The PDK used here is IHP SG13G2 with a modified .lib file: the timing, capacitance and power values were changed, while the .lef, .gds and wire RC files are unchanged. All results below are for the modified .lib, and differ from what the original PDK gives.

==> src/rtl/tlc_line_sched_pkg.sv <==
// Shared constants and types for the TLC5957 line scheduler.
//   WORD_W          width of one packed greyscale word
//   BYTES_PER_WORD  FIFO bytes packed into one word
//   SH_CMD_*        shifter command encodings (3 is reserved, never driven)
//   sched_state_e   scheduler FSM states
package tlc_line_sched_pkg;

  localparam int unsigned WORD_W         = 48;
  localparam int unsigned BYTES_PER_WORD = 6;

  localparam logic [1:0] SH_CMD_SHIFT = 2'd0;
  localparam logic [1:0] SH_CMD_WRTGS = 2'd1;
  localparam logic [1:0] SH_CMD_LATGS = 2'd2;

  typedef enum logic [1:0] {
    StIdle    = 2'd0,
    StFetch   = 2'd1,
    StPresent = 2'd2
  } sched_state_e;

  // Command for a word: LATGS closes the line, WRTGS closes each pass through the chain.
  // With a single chip there is no chain boundary to mark, so only LATGS is special.
  function automatic logic [1:0] word_cmd(input logic last_word, input logic last_chip,
                                          input logic multi_chip);
    if (last_word) return SH_CMD_LATGS;
    if (multi_chip && last_chip) return SH_CMD_WRTGS;
    return SH_CMD_SHIFT;
  endfunction

endpackage

==> src/rtl/tlc_line_sched_if.sv <==
// Handshake bundle between the scheduler, the colour FIFO and the serial shifter.
//   fifo_rd/fifo_data/fifo_empty  FIFO read port (data one cycle after fifo_rd)
//   sh_valid/sh_ready/sh_data/sh_cmd  word stream to the shifter
// Modports: master = scheduler side, slave = FIFO/shifter side.
interface tlc_line_sched_if;
  import tlc_line_sched_pkg::*;

  logic              fifo_rd;
  logic [7:0]        fifo_data;
  logic              fifo_empty;
  logic              sh_valid;
  logic              sh_ready;
  logic [WORD_W-1:0] sh_data;
  logic [1:0]        sh_cmd;

  modport master (
    output fifo_rd, sh_valid, sh_data, sh_cmd,
    input  fifo_data, fifo_empty, sh_ready
  );

  modport slave (
    input  fifo_rd, sh_valid, sh_data, sh_cmd,
    output fifo_data, fifo_empty, sh_ready
  );
endinterface

==> src/rtl/tlc_line_sched_packer.sv <==
// tlc_byte_packer: shifts FIFO bytes into a 48-bit word, first byte ending in [47:40].
//   sys_clk, global_rst  clock, synchronous active-high reset
//   clear                drop the current word and byte count
//   load, byte_in        append one byte
//   word                 packed word
//   done                 high while the final byte of a word is being loaded
module tlc_byte_packer
  import tlc_line_sched_pkg::*;
(
  input  logic              sys_clk,
  input  logic              global_rst,
  input  logic              clear,
  input  logic              load,
  input  logic [7:0]        byte_in,
  output logic [WORD_W-1:0] word,
  output logic              done
);

  logic [WORD_W-1:0] word_q;
  logic [2:0]        cnt_q;

  always_ff @(posedge sys_clk) begin
    if (global_rst || clear) begin
      word_q <= '0;
      cnt_q  <= '0;
    end else if (load) begin
      word_q <= {word_q[WORD_W-9:0], byte_in};
      cnt_q  <= cnt_q + 3'd1;
    end
  end

  assign word = word_q;
  assign done = load && (cnt_q == 3'(BYTES_PER_WORD - 1));

endmodule

==> src/rtl/tlc_line_sched.sv <==
// tlc_line_sched: per-line scheduler between the colour FIFO and the TLC5957 shifter.
// Each accepted line_sync drains CHIPS*GRP_WORDS words of 6 bytes from the FIFO and issues
// them with SHIFT/WRTGS/LATGS; tracks the angular line index and flags underrun/overrun.
// Ports:
//   sys_clk, global_rst   clock, synchronous active-high reset
//   frame_start           pulse: next accepted line_sync restarts line_idx at 0
//   line_sync             pulse: start of a new angular line
//   bus (master)          FIFO read port and shifter word stream
//   line_idx              index of line currently/last scheduled
//   busy                  line in progress
//   underrun, overrun     1-cycle pulses: FIFO empty at line start / line_sync while busy
// Build option: BLANK_ON_UNDERRUN_EN -- an underrun line is sent as all-zero words instead
// of being skipped.
module tlc_line_sched
  import tlc_line_sched_pkg::*;
#(
  parameter int unsigned LINES     = 512,
  parameter int unsigned CHIPS     = 1,
  parameter int unsigned GRP_WORDS = 16
) (
  input  logic                     sys_clk,
  input  logic                     global_rst,
  input  logic                     frame_start,
  input  logic                     line_sync,
  tlc_line_sched_if.master         bus,
  output logic [$clog2(LINES)-1:0] line_idx,
  output logic                     busy,
  output logic                     underrun,
  output logic                     overrun
);

  localparam int unsigned NWords   = CHIPS * GRP_WORDS;
  localparam int unsigned WordCntW = $clog2(NWords + 1);
  localparam int unsigned ChipW    = $clog2(CHIPS + 1);
  localparam int unsigned IdxW     = $clog2(LINES);
  localparam bit          MultiChip = (CHIPS > 1);

  sched_state_e        state_q, state_d;
  logic [IdxW-1:0]     idx_q, idx_d;
  logic                pend_q, pend_d;
  logic                busy_q, busy_d;
  logic                underrun_q, underrun_d;
  logic                overrun_q, overrun_d;
  logic                blank_q, blank_d;
  logic [2:0]          rd_cnt_q, rd_cnt_d;
  logic                rd_pend_q;
  logic [WordCntW-1:0] word_q, word_d;
  logic [ChipW-1:0]    chip_q, chip_d;

  logic              fifo_rd;
  logic              pk_clear;
  logic              pk_done;
  logic [WORD_W-1:0] pk_word;
  logic              last_word;
  logic              last_chip;
  logic              present;

  tlc_byte_packer u_packer (
    .sys_clk    (sys_clk),
    .global_rst (global_rst),
    .clear      (pk_clear),
    .load       (rd_pend_q),
    .byte_in    (bus.fifo_data),
    .word       (pk_word),
    .done       (pk_done)
  );

  assign last_word = (word_q == WordCntW'(NWords - 1));
  assign last_chip = (chip_q == ChipW'(CHIPS - 1));
  assign present   = (state_q == StPresent);

  // Gated by reset so an aborted line issues no read in the reset cycle itself.
  assign fifo_rd = (state_q == StFetch) && !blank_q && !bus.fifo_empty &&
                   (rd_cnt_q < 3'(BYTES_PER_WORD)) && !global_rst;

  assign bus.fifo_rd  = fifo_rd;
  assign bus.sh_valid = present;
  assign bus.sh_data  = (present && !blank_q) ? pk_word : '0;
  assign bus.sh_cmd   = present ? word_cmd(last_word, last_chip, MultiChip) : SH_CMD_SHIFT;

  assign line_idx = idx_q;
  assign busy     = busy_q;
  assign underrun = underrun_q;
  assign overrun  = overrun_q;

  always_comb begin
    state_d    = state_q;
    idx_d      = idx_q;
    pend_d     = pend_q | frame_start;
    busy_d     = busy_q;
    underrun_d = 1'b0;
    overrun_d  = line_sync && (state_q != StIdle);
    blank_d    = blank_q;
    rd_cnt_d   = rd_cnt_q + {2'b00, fifo_rd};
    word_d     = word_q;
    chip_d     = chip_q;
    pk_clear   = 1'b0;

    unique case (state_q)
      StIdle: begin
        if (line_sync) begin
          // Skipped lines still advance the index.
          if (pend_q || frame_start) idx_d = '0;
          else if (idx_q == IdxW'(LINES - 1)) idx_d = '0;
          else idx_d = idx_q + IdxW'(1);
          pend_d = 1'b0;
          if (bus.fifo_empty) begin
            underrun_d = 1'b1;
`ifdef BLANK_ON_UNDERRUN_EN
            blank_d = 1'b1;
            busy_d  = 1'b1;
            state_d = StFetch;
`endif
          end else begin
            blank_d = 1'b0;
            busy_d  = 1'b1;
            state_d = StFetch;
          end
        end
      end
      StFetch: begin
        if (blank_q || pk_done) state_d = StPresent;
      end
      StPresent: begin
        if (bus.sh_ready) begin
          pk_clear = 1'b1;
          rd_cnt_d = '0;
          if (last_word) begin
            state_d = StIdle;
            busy_d  = 1'b0;
            blank_d = 1'b0;
            word_d  = '0;
            chip_d  = '0;
          end else begin
            state_d = StFetch;
            word_d  = word_q + WordCntW'(1);
            chip_d  = last_chip ? '0 : chip_q + ChipW'(1);
          end
        end
      end
      default: state_d = StIdle;
    endcase
  end

  always_ff @(posedge sys_clk) begin
    if (global_rst) begin
      state_q    <= StIdle;
      idx_q      <= '0;
      pend_q     <= 1'b0;
      busy_q     <= 1'b0;
      underrun_q <= 1'b0;
      overrun_q  <= 1'b0;
      blank_q    <= 1'b0;
      rd_cnt_q   <= '0;
      rd_pend_q  <= 1'b0;
      word_q     <= '0;
      chip_q     <= '0;
    end else begin
      state_q    <= state_d;
      idx_q      <= idx_d;
      pend_q     <= pend_d;
      busy_q     <= busy_d;
      underrun_q <= underrun_d;
      overrun_q  <= overrun_d;
      blank_q    <= blank_d;
      rd_cnt_q   <= rd_cnt_d;
      rd_pend_q  <= fifo_rd;
      word_q     <= word_d;
      chip_q     <= chip_d;
    end
  end

endmodule

==> src/flat_wrapper.sv <==
// flat-port wrapper written by rule: the top's interface ports become plain ports
module tlc_line_sched_flat import tlc_line_sched_pkg::*;
#(
  parameter int unsigned LINES     = 512,
  parameter int unsigned CHIPS     = 1,
  parameter int unsigned GRP_WORDS = 16
)
  (sys_clk, global_rst, frame_start, line_sync, line_idx, busy, underrun, overrun, bus_fifo_rd, bus_sh_valid, bus_sh_data, bus_sh_cmd, bus_fifo_data, bus_fifo_empty, bus_sh_ready);
  tlc_line_sched_if bus_i ();
  input  logic sys_clk;
  input  logic global_rst;
  input  logic frame_start;
  input  logic line_sync;
  output logic [$clog2(LINES)-1:0] line_idx;
  output logic busy;
  output logic underrun;
  output logic overrun;
  output wire logic [$bits(bus_i.fifo_rd)-1:0] bus_fifo_rd;
  output wire logic [$bits(bus_i.sh_valid)-1:0] bus_sh_valid;
  output wire logic [$bits(bus_i.sh_data)-1:0] bus_sh_data;
  output wire logic [$bits(bus_i.sh_cmd)-1:0] bus_sh_cmd;
  input wire logic [$bits(bus_i.fifo_data)-1:0] bus_fifo_data;
  input wire logic [$bits(bus_i.fifo_empty)-1:0] bus_fifo_empty;
  input wire logic [$bits(bus_i.sh_ready)-1:0] bus_sh_ready;
  assign bus_fifo_rd = bus_i.fifo_rd;
  assign bus_sh_valid = bus_i.sh_valid;
  assign bus_sh_data = bus_i.sh_data;
  assign bus_sh_cmd = bus_i.sh_cmd;
  assign bus_i.fifo_data = bus_fifo_data;
  assign bus_i.fifo_empty = bus_fifo_empty;
  assign bus_i.sh_ready = bus_sh_ready;
  tlc_line_sched #(.LINES(LINES), .CHIPS(CHIPS), .GRP_WORDS(GRP_WORDS)) u_core (.sys_clk(sys_clk), .global_rst(global_rst), .frame_start(frame_start), .line_sync(line_sync), .bus(bus_i), .line_idx(line_idx), .busy(busy), .underrun(underrun), .overrun(overrun));
endmodule
==> config.mk <==
export PLATFORM = ihp-sg13g2
export DESIGN_NAME = tlc_line_sched_flat
export DESIGN_NICKNAME = d
export VERILOG_FILES = /design/src/rtl/tlc_line_sched_pkg.sv /design/src/rtl/tlc_line_sched_if.sv /design/src/rtl/tlc_line_sched_packer.sv /design/src/rtl/tlc_line_sched.sv /design/src/flat_wrapper.sv
export SDC_FILE = /design/constraint.sdc
export NUM_CORES = 1
export LEC_CHECK = 0
export ABC_AREA = 1
export BUFFER_PORTS_ARGS = -buffer_cell sg13g2_buf_2
export CAP_MARGIN = 20
export CORE_MARGIN = 24
export CORE_UTILIZATION = 42
export DETAILED_ROUTE_END_ITERATION = 10
export GPL_TIMING_DRIVEN = 1
export LIB_FILES = /design/modified/sg13g2_stdcell_typ_1p20V_25C.lib
export PLACE_DENSITY = 0.67
export SKIP_CTS_REPAIR_TIMING = 1
export SLEW_MARGIN = 40
export SYNTH_ARGS = -nofsm -noshare
export SYNTH_HDL_FRONTEND = slang
export SYNTH_SLANG_ARGS = --single-unit
==> constraint.sdc <==
create_clock -name sys_clk -period 1.2 [get_ports sys_clk]
set_clock_uncertainty 0.1 [all_clocks]
set_input_delay 0.18 -clock sys_clk [delete_from_list [all_inputs] [get_ports sys_clk]]
set_output_delay 0.18 -clock sys_clk [all_outputs]
set_load 0.005 [all_outputs]
==> ihp-sg13g2_excerpts/config.mk <==
# From ihp-sg13g2/config.mk (excerpt)
# A value set with ?= is a default, which the design's own settings replace.
export DONT_USE_CELLS += \
sg13g2_lgcp_1 \
sg13g2_sighold \
sg13g2_slgcp_1 \
sg13g2_dfrbp_2
export CORE_MARGIN ?= 17.5
export PLACE_DENSITY ?= 0.65
export MIN_ROUTING_LAYER    ?= Metal2
export MAX_ROUTING_LAYER    ?= Metal5
==> ihp-sg13g2_excerpts/tech.lef <==
# From ihp-sg13g2/lef/sg13g2_tech.lef (excerpt)
LAYER Metal1
  TYPE ROUTING ;
  DIRECTION HORIZONTAL ;
  PITCH 0.42 ;
  WIDTH 0.16 ;
END Metal1
LAYER Metal2
  TYPE ROUTING ;
  DIRECTION VERTICAL ;
  PITCH 0.48 ;
  WIDTH 0.20 ;
END Metal2
LAYER Metal3
  TYPE ROUTING ;
  DIRECTION HORIZONTAL ;
  PITCH 0.42 ;
  WIDTH 0.20 ;
END Metal3
LAYER Metal4
  TYPE ROUTING ;
  DIRECTION VERTICAL ;
  PITCH 0.48 ;
  WIDTH 0.20 ;
END Metal4
LAYER Metal5
  TYPE ROUTING ;
  DIRECTION HORIZONTAL ;
  PITCH 0.42 ;
  WIDTH 0.20 ;
END Metal5
# From ihp-sg13g2/lef/sg13g2_stdcell.lef (excerpt)
SITE CoreSite
  CLASS CORE ;
  SIZE 0.48 BY 3.78 ;
END CoreSite
==> ihp-sg13g2_excerpts/setRC.tcl <==
# From ihp-sg13g2/setRC.tcl (excerpt)
# Resistance in kohm and capacitance in pF, per um of wire. Final timing uses extracted values instead.
set_layer_rc -layer Metal2 -resistance 2.53519E-03 -capacitance 1.69121E-04
set_layer_rc -layer Metal3 -resistance 1.54329E-03 -capacitance 1.82832E-04
set_layer_rc -layer Metal4 -resistance 6.31424E-04 -capacitance 1.66454E-04
set_layer_rc -layer Metal5 -resistance 6.84051E-04 -capacitance 8.57431E-05
set_wire_rc -signal -resistance 2.07259E-03 -capacitance 1.73072E-04
set_wire_rc -clock -resistance 2.48603E-03 -capacitance 1.44812E-04
==> ihp-sg13g2_excerpts/modified/cells.lib <==
/* modified .lib: these are not the original PDK's values */
/* Excerpt of the modified library that the flow read. It holds, for a selection of cell families,
   the type with the most instances after synthesis of the first run. Some cells of the worst setup
   path after layout of the first run are included. Delay tables are given for some arcs of that
   path, cut to the rows and columns near its slews and loads. The other tables are samples, cut to
   their first index points. Everything else is left out. */
/* /design/modified/sg13g2_stdcell_typ_1p20V_25C.lib (modified) */
library (sg13g2_stdcell_typ_1p20V_25C) {
  delay_model : table_lookup;
  capacitive_load_unit (1,pf);
  leakage_power_unit : "1pW";
  time_unit : "1ns";
  voltage_unit : "1V";
  nom_voltage : 1.2;
  power_lut_template (POWER_7x7ds1) {
    variable_1 : input_transition_time;
    variable_2 : total_output_net_capacitance;
  }
  lu_table_template (TIMING_DELAY_7x7ds1) {
    variable_1 : input_net_transition;
    variable_2 : total_output_net_capacitance;
  }
  power_lut_template (passive_POWER_7x1ds1) {
    variable_1 : input_transition_time;
  }
  cell (sg13g2_a21oi_1) {
    area : 9.072;
    cell_leakage_power : 80.1339;
    pin (Y) {
      direction : "output";
      function : "!((A1*A2)+B1)";
      timing () {
        related_pin : "A1";
        timing_sense : negative_unate;
        timing_type : combinational;
        cell_rise (TIMING_DELAY_7x7ds1) {
          index_1 ("0.0186, 0.0966, 0.174");
          index_2 ("0.001, 0.0234");
          values ( \
            "0.0591069, 0.225166", \
            "0.0915362, 0.266064", \
            "0.109288, 0.30045" \
          );
        }
      }
      internal_power () {
        related_pin : "B1";
        rise_power (POWER_7x7ds1) {
          index_1 ("0.0186, 0.0966, 0.174");
          index_2 ("0.001, 0.0234, 0.039");
          values ( \
            "0.00114649, 0.00137523, 0.00135413", \
            "0.0011161, 0.00124801, 0.00127256", \
            "0.00119482, 0.00120887, 0.00123929" \
          );
        }
      }
    }
    pin (A1) {
      direction : "input";
      capacitance : 0.00289336;
    }
    pin (A2) {
      direction : "input";
      capacitance : 0.00292751;
    }
    pin (B1) {
      direction : "input";
      capacitance : 0.00276316;
    }
  }
  cell (sg13g2_and2_1) {
    area : 9.072;
    cell_leakage_power : 132.106;
    pin (X) {
      direction : "output";
      function : "(A*B)";
      timing () {
        related_pin : "A";
        timing_sense : positive_unate;
        timing_type : combinational;
        cell_rise (TIMING_DELAY_7x7ds1) {
          index_1 ("0.0186, 0.0966, 0.174");
          index_2 ("0.001, 0.0234");
          values ( \
            "0.0550269, 0.112118", \
            "0.0817444, 0.139643", \
            "0.0992771, 0.157862" \
          );
        }
      }
    }
    pin (A) {
      direction : "input";
      capacitance : 0.00266969;
    }
    pin (B) {
      direction : "input";
      capacitance : 0.00266293;
    }
  }
  cell (sg13g2_buf_1) {
    area : 7.2576;
    cell_leakage_power : 120.246;
    pin (X) {
      direction : "output";
      function : "A";
    }
    pin (A) {
      direction : "input";
      capacitance : 0.00264817;
    }
  }
  cell (sg13g2_buf_16) {
    area : 45.36;
    pin (X) {
      direction : "output";
      function : "A";
      timing () {
        related_pin : "A";
        timing_sense : positive_unate;
        timing_type : combinational;
        cell_fall (TIMING_DELAY_7x7ds1) {
          index_1 ("0.0186, 0.0966, 0.174");
          index_2 ("0.001, 0.3744");
          values ( \
            "0.074485, 0.152881", \
            "0.118185, 0.198108", \
            "0.1472, 0.229532" \
          );
        }
      }
    }
    pin (A) {
      direction : "input";
      capacitance : 0.0199484;
    }
  }
  cell (sg13g2_buf_2) {
    area : 9.072;
    pin (X) {
      direction : "output";
      function : "A";
      timing () {
        related_pin : "A";
        timing_sense : positive_unate;
        timing_type : combinational;
        cell_rise (TIMING_DELAY_7x7ds1) {
          index_1 ("0.0186, 0.0966");
          index_2 ("0.001, 0.0468");
          values ( \
            "0.0661606, 0.148918", \
            "0.11034, 0.194373" \
          );
        }
      }
    }
    pin (A) {
      direction : "input";
      capacitance : 0.00306453;
    }
  }
  cell (sg13g2_dfrbpq_1) {
    area : 48.9888;
    cell_leakage_power : 418.623;
    pin (Q) {
      direction : "output";
      function : "IQ";
    }
    pin (CLK) {
      direction : "input";
      capacitance : 0.00315744;
      internal_power () {
        rise_power (passive_POWER_7x1ds1) {
          index_1 ("0.0186, 0.0966, 0.174");
          values ( \
            "0.00718042, 0.00692933, 0.00694648" \
          );
        }
      }
    }
    pin (D) {
      direction : "input";
      capacitance : 0.00161837;
    }
    pin (RESET_B) {
      direction : "input";
      capacitance : 0.00579879;
    }
    ff (IQ,IQN) {
      clear : "RESET_B'";
      clocked_on : "CLK";
      next_state : "D";
    }
  }
  cell (sg13g2_dfrbpq_2) {
    area : 50.8032;
    pin (Q) {
      direction : "output";
      function : "IQ";
      timing () {
        related_pin : "CLK";
        timing_sense : non_unate;
        timing_type : rising_edge;
        cell_rise (TIMING_DELAY_7x7ds1) {
          index_1 ("0.0186, 0.0966, 0.174");
          index_2 ("0.001, 0.0468");
          values ( \
            "0.212698, 0.303841", \
            "0.260386, 0.351517", \
            "0.293008, 0.384119" \
          );
        }
      }
    }
    pin (CLK) {
      direction : "input";
      capacitance : 0.00316813;
    }
    pin (D) {
      direction : "input";
      capacitance : 0.00162254;
    }
    pin (RESET_B) {
      direction : "input";
      capacitance : 0.00584902;
    }
    ff (IQ,IQN) {
      clear : "RESET_B'";
      clocked_on : "CLK";
      next_state : "D";
    }
  }
  cell (sg13g2_inv_1) {
    area : 5.4432;
    cell_leakage_power : 68.6735;
    pin (Y) {
      direction : "output";
      function : "!(A)";
    }
    pin (A) {
      direction : "input";
      capacitance : 0.0025807;
    }
  }
  cell (sg13g2_inv_2) {
    area : 7.2576;
    pin (Y) {
      direction : "output";
      function : "!(A)";
      timing () {
        related_pin : "A";
        timing_sense : negative_unate;
        timing_type : combinational;
        cell_fall (TIMING_DELAY_7x7ds1) {
          index_1 ("0.0186, 0.0966, 0.174");
          index_2 ("0.001, 0.0468");
          values ( \
            "0.0136692, 0.0566169", \
            "0.0270323, 0.0926267", \
            "0.0339401, 0.11944" \
          );
        }
      }
    }
    pin (A) {
      direction : "input";
      capacitance : 0.00510739;
    }
  }
  cell (sg13g2_inv_4) {
    area : 10.8864;
    pin (Y) {
      direction : "output";
      function : "!(A)";
      timing () {
        related_pin : "A";
        timing_sense : negative_unate;
        timing_type : combinational;
        cell_fall (TIMING_DELAY_7x7ds1) {
          index_1 ("0.0186, 0.0966");
          index_2 ("0.001, 0.0936");
          values ( \
            "0.012849, 0.0569703", \
            "0.0252644, 0.0929648" \
          );
        }
      }
    }
    pin (A) {
      direction : "input";
      capacitance : 0.010099;
    }
  }
  cell (sg13g2_nand2_1) {
    area : 7.2576;
    cell_leakage_power : 48.7474;
    pin (Y) {
      direction : "output";
      function : "!(A*B)";
      timing () {
        related_pin : "A";
        timing_sense : negative_unate;
        timing_type : combinational;
        cell_rise (TIMING_DELAY_7x7ds1) {
          index_1 ("0.0186, 0.0966");
          index_2 ("0.001, 0.0234");
          values ( \
            "0.0297606, 0.113787", \
            "0.0572543, 0.169662" \
          );
        }
      }
    }
    pin (A) {
      direction : "input";
      capacitance : 0.00285707;
    }
    pin (B) {
      direction : "input";
      capacitance : 0.00294834;
    }
  }
  cell (sg13g2_nor2_1) {
    area : 7.2576;
    cell_leakage_power : 101.167;
    pin (Y) {
      direction : "output";
      function : "!(A+B)";
      internal_power () {
        related_pin : "B";
        rise_power (POWER_7x7ds1) {
          index_1 ("0.0186, 0.0966, 0.174");
          index_2 ("0.001, 0.0234, 0.039");
          values ( \
            "0.0011594, 0.00137625, 0.00137755", \
            "0.0011161, 0.00124478, 0.00126322", \
            "0.00119608, 0.0012333, 0.00124318" \
          );
        }
      }
    }
    pin (A) {
      direction : "input";
      capacitance : 0.00374004;
    }
    pin (B) {
      direction : "input";
      capacitance : 0.00359044;
    }
  }
  cell (sg13g2_nor2_2) {
    area : 10.8864;
    pin (Y) {
      direction : "output";
      function : "!(A+B)";
      timing () {
        related_pin : "B";
        timing_sense : negative_unate;
        timing_type : combinational;
        cell_rise (TIMING_DELAY_7x7ds1) {
          index_1 ("0.0186, 0.0966, 0.174");
          index_2 ("0.001, 0.0234, 0.039");
          values ( \
            "0.0273336, 0.0873991, 0.127578", \
            "0.0453947, 0.117253, 0.158334", \
            "0.0546885, 0.142219, 0.186934" \
          );
        }
      }
    }
    pin (A) {
      direction : "input";
      capacitance : 0.00713808;
    }
    pin (B) {
      direction : "input";
      capacitance : 0.00689331;
    }
  }
  cell (sg13g2_o21ai_1) {
    area : 9.072;
    cell_leakage_power : 87.3816;
    pin (Y) {
      direction : "output";
      function : "!((A1+A2)*B1)";
      timing () {
        related_pin : "A1";
        timing_sense : negative_unate;
        timing_type : combinational;
        cell_rise (TIMING_DELAY_7x7ds1) {
          index_1 ("0.0186, 0.0966, 0.174");
          index_2 ("0.001, 0.0234, 0.039");
          values ( \
            "0.0614942, 0.205737, 0.304505", \
            "0.0877204, 0.235549, 0.334578", \
            "0.104773, 0.261064, 0.360455" \
          );
        }
      }
    }
    pin (A1) {
      direction : "input";
      capacitance : 0.00316926;
    }
    pin (A2) {
      direction : "input";
      capacitance : 0.00314016;
    }
    pin (B1) {
      direction : "input";
      capacitance : 0.00301705;
    }
  }
  cell (sg13g2_tiehi) {
    area : 7.2576;
    cell_leakage_power : 39.4849;
    pin (L_HI) {
      direction : "output";
      function : "1";
    }
  }
}
Results with the modified .lib:
* Yosys cells after proc, flatten, opt, wreduce, memory -nomap -nowiden
Cells that the tools add are included.
Widths: inputs -> output; s select.
** Cells by class
- Bitwise gates (word level) :: 3
- Reduce and logical (&&, ||, !) cells :: 21
- Add/sub/neg operators :: 4
- Magnitude comparators :: 1
- Equal/unequal tests :: 10
- Mux-type cells :: 29
** Operator list (count)
- $mux 48 :: 1
- $mux 9 :: 2
- $mux 2 :: 7
- $mux 1 :: 13
- $add 9x1->9 const B :: 1
- $eq 9x9->1 const B :: 1
- $ne 2x2->1 const B :: 4
- $logic_and 1x1->1 :: 7
- $mux 3 :: 2
- $pmux 2 s3 :: 1
- $add 5x1->5 const B :: 1
- $eq 5x4->1 const B :: 1
- $mux 5 :: 1
- $reduce_and 5->1 :: 1
- $pmux 1 s2 :: 2
- $reduce_and 2->1 :: 2
- $reduce_and 4->1 :: 1
- $reduce_bool 2->1 :: 2
- $add 3x1->3 :: 1
- $add 3x1->3 const B :: 1
- $eq 3x3->1 const B :: 1
- $logic_not 1->1 :: 3
- $logic_or 1x1->1 :: 3
- $lt 3x3->1 const B :: 1
- other kinds (7) :: 8
** Storage, ports and cells
- Word-level logic and storage cells :: 80
- Output and inout port bits :: 64
- Register bits :: 76
- Bits of input ports :: 14

* Depth between registers and ports, before layout
Gate-level depths: netlist of the first run.
- Word-level depth :: 8
- Gate-level depth with buffers :: 9
- Gate-level depth less buffers :: 9

* By module
Synthesis of the first run repeated with hierarchy kept, for this count alone.
** Unflattened totals
- Cell total of the unflattened synthesis :: 395
- Area, all modules :: 6488.3 um^2
** Modules (own cells, without submodules)
- tlc_byte_packer :: cells an instance 207, seq. area each 2498.4 um^2, area an instance 3902.8 um^2, instances 1
- tlc_line_sched :: cells an instance 188, seq. area each 1175.7 um^2, area an instance 2585.5 um^2, instances 1

* Least setup slack after synthesis of the first run
No wires, ideal clock.
- Kind :: register -> register
- Start point :: register u_core.state_q[0]
- End point :: register u_core.idx_q[8] (netlist: u_core.line_idx[8])
- Data arrival time :: 0.908 ns
- Setup slack :: 0.029 ns
- Clock period less this slack :: 1.171 ns
- Library setup time :: 0.163 ns
- Cell stages (with the launch flop) :: 8
- Buffers on the path :: 0
- Data required time :: 0.937 ns
- Path through :: dfrbpq_1 > nor3_2 > nand2_2 > nor3_2 > nand2_2 > nor2_2 > nor2_1 > nor3_1
** Between the ends
- Longest elaborated chain between the ends :: 2
** RTL lines
- start, declared :: RTL line tlc_line_sched.sv:38 : sched_state_e state_q, state_d;
- start signal, assigned :: RTL line tlc_line_sched.sv:147 : state_q <= StIdle;
- start signal, assigned :: RTL line tlc_line_sched.sv:159 : state_q <= state_d;
- $logic_not 2->1 :: RTL line tlc_line_sched.sv:99 : unique case (state_q)
- $reduce_and 2->1 (no source line)
- end signal, assigned :: RTL line tlc_line_sched.sv:160 : idx_q <= idx_d;
- end, declared :: RTL line tlc_line_sched.sv:39 : logic [IdxW-1:0] idx_q, idx_d;
No other way between the ends.
A chain may end at the register's enable or synchronous reset.

* Worst setup path after layout of the first run
- Start point :: register u_core.state_q[1]
- End point :: output port bus_sh_data[29]
** Between the ends
- Longest elaborated chain between the ends :: 3
** RTL lines
- $eq 2x2->1 :: RTL line tlc_line_sched.sv:70 : assign present = (state_q == StPresent);
- $logic_and 1x1->1 :: RTL line tlc_line_sched.sv:78 : assign bus.sh_data = (present && !blank_q) ? pk_word : '0;
- $mux 48 :: RTL line tlc_line_sched.sv:78
- end, declared :: RTL line flat_wrapper.sv:20 : output wire logic [$bits(bus_i.sh_data)-1:0] bus_sh_data;
No other way between the ends.

* Use of the excerpt's cells after synthesis of the first run
** Instances and area
- nor2_1 :: count 176, area 1277.3 um^2
- dfrbpq_1 :: count 75, area 3674.2 um^2
- inv_1 :: count 72, area 391.9 um^2
- a21oi_1 :: count 51, area 462.7 um^2
- buf_1 :: count 14, area 101.6 um^2
- nand2_1 :: count 7, area 50.8 um^2
- and2_1 :: count 5, area 45.4 um^2
- o21ai_1 :: count 5, area 45.4 um^2
- buf_2 :: count 3, area 27.2 um^2
- inv_2 :: count 3, area 21.8 um^2
- nor2_2 :: count 2, area 21.8 um^2
- tiehi :: count 1, area 7.3 um^2
- types not in the excerpt (9) :: count 47, area 495.3 um^2
- total :: count 461, area 6622.6 um^2

* Cell delays on the worst setup path of the routed design of the first run
With extracted wires. A load is pins plus wire; the timer also models wire resistance, so a delay can differ from the table's value at that load.
** Start of the path
- Kind :: register -> output
- Launch clock arrival :: 0.4232 ns
** Arc by arc
- dfrbpq_2 :: arc CLK -> Q, transitions rise -> rise, input wire delay 0.0000 ns, input transition 0.0442 ns, load 0.0217 pF, arc delay 0.2694 ns, output arrival 0.6925 ns
- inv_2 :: arc A -> Y, transitions rise -> fall, input wire delay 0.0003 ns, input transition 0.0712 ns, load 0.0101 pF, arc delay 0.0342 ns, output arrival 0.7271 ns
- nor2_2 :: arc A -> Y, transitions fall -> rise, input wire delay 0.0001 ns, input transition 0.0233 ns, load 0.0158 pF, arc delay 0.0749 ns, output arrival 0.8021 ns
- inv_4 :: arc A -> Y, transitions rise -> fall, input wire delay 0.0001 ns, input transition 0.0752 ns, load 0.0227 pF, arc delay 0.0362 ns, output arrival 0.8384 ns
- buf_16 :: arc A -> X, transitions fall -> fall, input wire delay 0.0001 ns, input transition 0.0252 ns, load 0.1418 pF, arc delay 0.1063 ns, output arrival 0.9448 ns
- buf_16 :: arc A -> X, transitions fall -> fall, input wire delay 0.0036 ns, input transition 0.0496 ns, load 0.0909 pF, arc delay 0.1106 ns, output arrival 1.0590 ns
- buf_16 :: arc A -> X, transitions fall -> fall, input wire delay 0.0006 ns, input transition 0.0384 ns, load 0.0622 pF, arc delay 0.0983 ns, output arrival 1.1578 ns
- nor2_2 :: arc B -> Y, transitions fall -> rise, input wire delay 0.0004 ns, input transition 0.0323 ns, load 0.0085 pF, arc delay 0.0513 ns, output arrival 1.2095 ns
- buf_2 :: arc A -> X, transitions rise -> rise, input wire delay 0.0002 ns, input transition 0.0467 ns, load 0.0152 pF, arc delay 0.1077 ns, output arrival 1.3173 ns
** At the end point
- Data arrival time :: 1.3176 ns
- Data required time :: 0.9200 ns
- Setup slack :: -0.3976 ns

Results with the modified .lib:
==> reports/metrics.cfg, run 1 <==
[routing]
ant_nets = 0
wl_per_cell_um = 18.87
routed_via_density = 4.684
dr.pass1.iters = 4
drc = 0
routed_wl_mm = 13.02
drt_iter0_drc = 122
vias = 3232

[power_and_ir_drop]
p_leak_nw = 315.8
power_density_nw_per_um2 = 430.2
peakVddDrop_uv = 11660

[grt]
grt_overflow = 0
grt_start_max_net_pins = 17
antenna_found_initial = 0
grt_pass1_vias = 3347
grt_pass1_wl_mm = 20.09
grt_usage = 0.05656

[logic_synthesis]
synth.avg_cell_area_um2 = 14.37
postSynthCellCount = 461
synthDominantCellAreaShare = 0.5548
syn_area_um2 = 6623
ys_warn_count = 1
synth_top_cell_by_area = dfrbpq_1
synth_seq_cells = 75
yosys-top-cells-area = dfrbpq_1 (55%), nor2_1 (19%), a21oi_1 (7.0%)
synthDistinctLibCells = 21
ys_seq_area_frac = 0.5548

[clock_network]
cts_buffers = 17
cts_tree = done
clockBufferDepth = 2
clk_pin_slew_ns = 0.04
clockRootBuffer = buf_4
clk_latency_ns = 0.42
cts_sinks = 75
h-tree-depth = 4

[sta]
fin_ws_ns = -0.3976
worst_pin_slew_ns = 0.2477
finalCritPeriodShare = 1.331
min_period_ns = 1.598
setup_tns_ns = -18.26
drv_fanout = 1
finalHoldViolCount = 0
relSlewSlack = 0.9012
setup_viol = 105
grt_setup_unrepaired = true
max_freq_mhz = 625.9
holdWs_ns = 0.03192
slew_violations = 0

[floorplan]
die_w_um = 173.6
die_h_um = 173.6
dieArea_um2 = 30130
well_tap_count = 0
rows = 32
start_util = 0.4370
core_um2 = 15150
ioPinCount = 78

[finish]
final_cell_mix = nor2_1 (127), buf_2 (92), tiehi (75)
layout_commonest_cell = nor2_1
layout.nets = 701
fin_util = 0.6410
stdcell_count = 690
drive_gt1_frac = 0.3101
nFillCells = 803
num_antenna_cells = 0
synthToLayoutAreaGrowth_pct = 46.68

[hold_path]
worstHoldEndpoint = u_core.state_q[0]
hold_class = in2reg
hold_path_startpoint = line_sync
holdPathStages = 5

[setup_path]
r2r-start = u_core.state_q[1]
cp_max_fo = 8
path_class = reg2out
rr_endpoint = u_core.line_idx[8]
reg2reg_depth = 7
critical_path_arrival_ns = 1.32
r2r_slack_ns = -0.11
worstSetupStartpointType = register
cp.required_ns = 0.92
crit_path_end_kind = primary output

[place]
place_ws_ns = -0.06263
placed_cells = 642
place.gp.congestion = 0.5102
hpwlAfterDp_mm = 9.677
portBuffers = 76

[run_status]
status = finished with violations
violations = max-fanout violations, negative setup slack

[job]
maxCapViolCount = 0

routing by layer:
metal,part of all wire,wire length (um),GRT usage
Metal5,0,0,0
Metal3,0.38,4974,0.08391
Metal2,0.61,7918,0.1498
Metal4,0.010,130,0
power by group:
| part | total, mW | switching (mW) | internal, mW |
|---|---|---|---|
| Combinational | 0.351 | 0.198 | 0.152 |
| Sequential | 2.23 | 0.0131 | 2.22 |
| Clock | 1.60 | 0.720 | 0.877 |
| Total | 4.18 | 0.931 | 3.25 |
critical path, stage by stage, from the launching register on:
cell      delay [ns]
dfrbpq_2        0.27
inv_2           0.03
nor2_2          0.07
inv_4           0.04
buf_16          0.11
buf_16          0.11
buf_16          0.10
nor2_2          0.05
buf_2           0.11
synth_stat cells, drive strengths merged:
library cell  number
a21oi             51
o21ai              5
and2               5
nor2b              3
nor3              29
buf               25
tiehi              1
nand3              1
and3               2
nand2              9
dfrbpq            75
nor2             178
tielo              1
inv               75
nand4              1
flip-flops by register name, summed over array words and instances, names as in the netlist:
register               flops
u_core.u_packer.word      48
u_core.line_idx            9
u_core.word_q              5
u_core.rd_cnt_q            3
u_core.u_packer.cnt_q      3
u_core.state_q             2
u_core.busy                1
u_core.overrun             1
u_core.pend_q              1
u_core.rd_pend_q           1
u_core.underrun            1
through the flow:
stage	total power, mW	area (um^2)
CTS	4.104	8660
global route	4.365	9714
finish	4.179	9714
global placement	2.491	8223
floorplan	2.396	7160
detailed placement	2.496	8223
logic make-up (layout without fill, tap and decap cells):
family / after synthesis / count (layout) / share of synthesized area
compound gates: 56 / 56 / 0.07671
buf+inv: 100 / 255 / 0.09945
flops: 75 / 75 / 0.5548
other cells: 2 / 76 / 0.002192
simple gates: 228 / 228 / 0.2668
layout make-up:
type | count | area, um^2 | share of cell area
Tie cell | 76 | 551.6 | 0.05678
Timing Repair Buffer | 158 | 2092 | 0.2154
Multi-Input combinational cell | 284 | 2526 | 0.2600
Clock buffer | 22 | 437.3 | 0.04501
Inverter | 75 | 426.4 | 0.04389
Sequential cell | 75 | 3681 | 0.3790
worst max path at each step:
stage          slack [ns]  cells past startpoint                 end         startpoint
2_1_floorplan        0.03                      7  u_core.line_idx[8]  u_core.state_q[0]
3_3_place_gp       -0.009                      7  u_core.line_idx[5]  u_core.state_q[1]
3_5_place_dp        -0.06                      7  u_core.line_idx[5]  u_core.state_q[1]
4_1_cts             -0.47                      6     bus_sh_data[16]  u_core.state_q[0]
5_1_grt             -0.47                      8     bus_sh_data[29]  u_core.state_q[1]
6_report            -0.40                      8     bus_sh_data[29]  u_core.state_q[1]
No activity file was read; power rests on OpenSTA's default activity.
==> run 2: changes to the inputs <==
--- a/config.mk
+++ b/config.mk
@@ -8,7 +8,8 @@
 export ABC_AREA = 1
 export BUFFER_PORTS_ARGS = -buffer_cell sg13g2_buf_2
 export CAP_MARGIN = 20
-export CORE_MARGIN = 24
+export CORE_ASPECT_RATIO = 1.4
+export CORE_MARGIN = 35
 export CORE_UTILIZATION = 42
 export DETAILED_ROUTE_END_ITERATION = 10
 export GPL_TIMING_DRIVEN = 1
@@ -19,3 +20,4 @@
 export SYNTH_ARGS = -nofsm -noshare
 export SYNTH_HDL_FRONTEND = slang
 export SYNTH_SLANG_ARGS = --single-unit
+export TNS_END_PERCENT = 30
Results with the modified .lib:
==> reports/metrics.cfg, run 2 (synthesis gave the netlist of run 1 again) <==
[routing]
routed_wl_mm = 14.31  ; +9.9%
drt_iter0_drc = 147  ; +20%
vias = 3264  ; +0.99%
drc = 0  ; unchanged
routed_via_density = 4.772  ; +1.9%
ant_nets = 0  ; unchanged
wl_per_cell_um = 20.93  ; +11%
dr.pass1.iters = 4  ; unchanged

[run_status]
violations = max-fanout violations, negative setup slack
status = finished with violations

[setup_path]
rr_endpoint = u_core.line_idx[8]
crit_chain = inv_1 > nor2_2 > inv_4 > buf_16 > buf_16 > buf_16 > nor2_1 > buf_2
crit_path_end = bus_sh_data[6]
reg2reg_depth = 8  ; +1
critical_path_arrival_ns = 1.25  ; -0.07 ns
r2r-start = u_core.state_q[1]
r2r_slack_ns = -0.04  ; +0.07 ns
worstSetupStartpointType = register
critPathMaxStageDelay_ns = 0.24  ; -0.03 ns
worstSetupPathDepth = 8  ; unchanged
cp_max_fo = 6  ; -2
slowest_stage = dfrbpq_2
crit_path_end_kind = primary output
path_buf_inv = 6  ; unchanged
path_delay_family = buffers and inverters
path_class = reg2out
cp.required_ns = 0.92  ; about the same
cpMostUsedCell = buf_16
startpoint = u_core.state_q[1]

[grt]
antenna_found_initial = 0  ; unchanged
grt_pass1_wl_mm = 20.22  ; +0.68%
grt_overflow = 0  ; unchanged
grt_pass1_vias = 3246  ; -3.0%
grt_usage = 0.04753  ; -0.009032
grt_start_max_net_pins = 17  ; unchanged

[finish]
layout_commonest_cell = nor2_1
multi_input_area_um2 = 2495  ; -1.2%
postLayoutCellArea_um2 = 9959  ; +2.5%
regArea_um2 = 3680  ; about the same
largest_reg_flops = 48  ; unchanged
layout.nets = 695  ; -0.86%
synthToLayoutAreaGrowth_pct = 50.38
final_cell_mix = nor2_1 (126), buf_2 (90), tiehi (75)
drive_gt1_frac = 0.3041  ; -0.006051
fin_util = 0.6536  ; +0.01256
num_antenna_cells = 0  ; unchanged
stdcell_count = 684  ; -0.87%
nFillCells = 771  ; -4.0%

[power_and_ir_drop]
p_sw_mw = 1.142  ; +23%
swShare = 0.2201  ; -0.002741
pwr-share-clk = 0.502  ; +0.120
peakVddDrop_uv = 5538  ; -53%
p_int_mw = 4.047  ; +25%
power_density_nw_per_um2 = 521.1  ; +21%
p_leak_nw = 322.6  ; +2.1%
pwr-share-seq = 0.431  ; -0.103
power_frac_comb = 0.066  ; -0.018
totalPowerFinal_mw = 5.190  ; +24%

[clock_network]
clockRootBuffer = buf_8
cts_buffers = 17  ; unchanged
cts_sinks = 75  ; unchanged
clk_latency_ns = 0.38  ; -0.04 ns
h-tree-depth = 4  ; unchanged
cts_tree = done
clk_pin_slew_ns = 0.04  ; about the same
clockBufferDepth = 2  ; unchanged

[floorplan]
start_util = 0.4346  ; -0.002394
die_w_um = 176.1  ; +1.5%
die_h_um = 218.6  ; +26%
core_um2 = 15240  ; +0.55%
dieArea_um2 = 38500  ; +28%
well_tap_count = 0  ; unchanged
ioPinCount = 78  ; unchanged
rows = 38  ; +19%

[place]
place.gp.congestion = 0.5103  ; about the same
placed_cells = 644  ; +0.31%
hpwlAfterDp_mm = 10.97  ; +13%
place_area_um2 = 8310  ; +1.1%
portBuffers = 76  ; unchanged

[sta]
relSlewSlack = 0.9080  ; +0.006792
finalHoldViolCount = 0  ; unchanged
worst_pin_slew_ns = 0.2307  ; -0.01703 ns
fin_ws_ns = -0.3256  ; +0.07205 ns
slew_violations = 0  ; unchanged
setup_tns_ns = -14.63  ; +3.632 ns
finalCritPeriodShare = 1.271  ; -0.06004
grt_setup_unrepaired = true
max_freq_mhz = 655.5  ; +4.7%
setup_viol = 78  ; -26%
drv_fanout = 1  ; unchanged
min_period_ns = 1.526  ; -0.07205 ns

[job]
maxCapViolCount = 0  ; unchanged

[hold_path]
hold_class = in2reg

## run 2: tightest hold or removal path: stages
cell	delay, ns
buf_2	0.07
inv_2	0.03
nand4_1	0.08
buf_1	0.11
inv_1	0.03
## run 2: power groups by stage
stage	clock (mW)	sequential, mW	combinational [mW]
6_report	2.61	2.24	0.343
5_1_grt	2.76	2.24	0.376
4_1_cts	2.66	2.24	0.247
3_5_place_dp	0	2.26	0.246
3_3_place_gp	0	2.26	0.243
2_1_floorplan	0	2.26	0.138
## run 2: how the worst min path moves through the flow
stage	startpoint	to	slack, ns	cells past startpoint
global route	line_sync	u_core.line_idx[0]	0.06	6
detailed placement	u_core.word_q[4]	u_core.word_q[4]	0.23	2
global placement	u_core.word_q[4]	u_core.word_q[4]	0.21	2
finish	global_rst	u_core.rd_pend_q	0.06	5
floorplan	line_sync	u_core.overrun	0.17	2
CTS	line_sync	u_core.overrun	-0.14	3
## run 2: layer usage
layer,global-route usage,share of wire,routed length [um]
Metal2,0.1212,0.58,8285
Metal3,0.07365,0.40,5663
Metal4,0,0.025,365
Metal5,0,0,0
## run 2: cell type report
cell class	instances	share of cell area
clock buffers	22	0.07980
inverters	75	0.04227
multi-input cells	284	0.2505
flip-flops and latches	75	0.3695
tie cells	76	0.05538
repair buffers	152	0.2026
## run 2: through the flow
step	hold WS (ns)	worst slack, ns
floorplan	0.1747	0.02883
global placement	0.2129	-0.02215
detailed placement	0.2289	-0.06002
CTS	-0.1371	-0.3913
global route	0.06376	-0.3897
finish	0.05732	-0.3256
==> run 3: changes to the inputs <==
==> constraint.sdc (replaced) <==
create_clock -name sys_clk -period 1.2 [get_ports sys_clk]
set_clock_uncertainty 0.1 [all_clocks]
set_input_delay 0.06 -clock sys_clk [delete_from_list [all_inputs] [get_ports sys_clk]]
set_output_delay 0.06 -clock sys_clk [all_outputs]
set_load 0.005 [all_outputs]
Results with the modified .lib:
==> reports/metrics.cfg, run 3 (synthesis gave the netlist of run 1 again) <==
[run_status]
status = finished with violations
violations = negative hold slack, max-fanout violations, negative setup slack

[setup_path]
path_delay_family = buffers and inverters
reg2reg_depth = 7  ; -1
path_buf_inv = 5  ; -1
critPathMaxStageDelay_ns = 0.26  ; +0.02 ns
worstSetupStartpointType = register
worstSetupPathDepth = 7  ; -1
path_class = reg2out
slowest_stage = dfrbpq_2
startpoint = u_core.state_q[1]
crit_chain = inv_2 > nor2_2 > inv_4 > buf_16 > buf_8 > nor2_1 > buf_2
cp.required_ns = 1.04  ; +0.12 ns
cp_max_fo = 8  ; +2
r2r-start = u_core.state_q[1]
critical_path_arrival_ns = 1.18  ; -0.07 ns
crit_path_end_kind = primary output

[floorplan]
ioPinCount = 78  ; unchanged
dieArea_um2 = 38500  ; unchanged
core_um2 = 15240  ; unchanged
die_w_um = 176.1  ; unchanged
well_tap_count = 0  ; unchanged
rows = 38  ; unchanged
die_h_um = 218.6  ; unchanged
start_util = 0.4346  ; unchanged

[place]
portBuffers = 76  ; unchanged
place.gp.congestion = 0.5157  ; +1.1%
place_area_um2 = 8201  ; -1.3%
hpwlAfterDp_mm = 10.78  ; -1.7%
place_ws_ns = -0.1580  ; -0.09801 ns

[power_and_ir_drop]
peakVddDrop_uv = 8830  ; +59%
power_density_nw_per_um2 = 528.6  ; +1.4%
p_leak_nw = 327.5  ; +1.5%

[grt]
grt_start_max_net_pins = 17  ; unchanged
grt_pass1_wl_mm = 19.76  ; -2.3%
grt_pass1_vias = 3129  ; -3.6%
grt_overflow = 0  ; unchanged
antenna_found_initial = 0  ; unchanged
grt_usage = 0.04632  ; -0.001208

[clock_network]
h-tree-depth = 4  ; unchanged
cts_tree = done
cts_buffers = 17  ; unchanged
clockRootBuffer = buf_8
clk_pin_slew_ns = 0.04  ; about the same
clockBufferDepth = 2  ; unchanged
cts_sinks = 75  ; unchanged
clk_latency_ns = 0.38  ; about the same

[finish]
num_antenna_cells = 0  ; unchanged
synthToLayoutAreaGrowth_pct = 47.07
fin_util = 0.6392  ; -0.01441
layout_commonest_cell = nor2_1
layout.nets = 692  ; -0.43%
largest_reg_flops = 48  ; unchanged
final_cell_mix = nor2_1 (145), buf_2 (91), tiehi (75)
postLayoutCellArea_um2 = 9740  ; -2.2%
nFillCells = 775  ; +0.52%
drive_gt1_frac = 0.2746  ; -0.02950

[sta]
worst_pin_slew_ns = 0.2287  ; -0.001987 ns
slew_violations = 0  ; unchanged
max_freq_mhz = 746.9  ; +14%
finalCritPeriodShare = 1.116  ; -0.1555
relSlewSlack = 0.9088  ; about the same
grt_setup_unrepaired = true
setup_viol = 56  ; -28%
fin_ws_ns = -0.1389  ; +0.1866 ns
finalHoldViolCount = 1  ; +1
holdWs_ns = -0.01321  ; -0.07053 ns
min_period_ns = 1.339  ; -0.1866 ns
drv_fanout = 1  ; unchanged

[routing]
dr.pass1.iters = 4  ; unchanged
dr_wl_metal4_um = 89  ; -76%
wl_metal3_mm = 5.507  ; -2.8%
ant_nets = 0  ; unchanged
routed_wl_mm = 13.54  ; -5.4%
routed_via_density = 4.639  ; -2.8%
wl_metal2_mm = 7.947  ; -4.1%
drc = 0  ; unchanged
drt_iter0_drc = 127  ; -14%
vias = 3159  ; -3.2%
wl_per_cell_um = 19.89  ; -5.0%

[hold_path]
hold_class = in2reg
holdPathStages = 6  ; +1
hold_path_startpoint = bus_fifo_empty

[job]
maxCapViolCount = 0  ; unchanged

-- run 3: cell types whose count changed in the layout (fill, tap and decap cells not counted), sizes merged --
cell | before | now
buf | 160 | 158
dlygate4sd3 | 14 | 13
-- run 3: cell type report --
| cell class | instances | area (um^2) | share of cell area |
|---|---|---|---|
| Multi-Input combinational cell | 284 | 2420 | 0.2485 |
| Timing Repair Buffer | 149 | 1871 | 0.1921 |
| Sequential cell | 75 | 3680 | 0.3778 |
| Inverter | 75 | 422.8 | 0.04341 |
| Clock buffer | 22 | 794.7 | 0.08159 |
| Tie cell | 76 | 551.6 | 0.05663 |
-- run 3: through the flow --
| stage | total power, mW | TNS, ns | instances |
|---|---|---|---|
| floorplan | 2.396 | 0 | 535 |
| global placement | 2.496 | -0.03639 | 637 |
| detailed placement | 2.500 | -1.590 | 638 |
| CTS | 5.120 | -19.66 | 660 |
| global route | 5.329 | -11.15 | 681 |
| finish | 5.149 | -5.507 | 681 |
-- run 3: worst paths after layout --
| path | endpoint | slack [ns] |
|---|---|---|
| setup / recovery | bus_sh_data[7] | -0.14 |
| hold / removal | u_core.rd_pend_q | -0.01 |
| hold reg to reg | u_core.word_q[4] | 0.24 |
| setup reg to reg | u_core.line_idx[5] | -0.10 |
-- run 3: per-layer routing --
layer | GRT usage | vias up | share of wire
Metal1 | - | 1824 | -
Metal2 | 0.1181 | 1320 | 0.59
Metal3 | 0.07185 | 15 | 0.41
Metal4 | 0 | 0 | 0.0066
Metal5 | 0 | - | 0
-- run 3: power breakdown --
group	internal [mW]	switching (mW)	total [mW]
Clock	1.68	0.913	2.59
Sequential	2.22	0.0162	2.24
Combinational	0.134	0.186	0.319
Total	4.03	1.11	5.15
-- run 3: tightest hold or removal path, delay by kind of cell --
kind / cells / cell delay [ns]
and+or+nand+nor: 1 / 0.07
buffers and inverters: 5 / 0.29
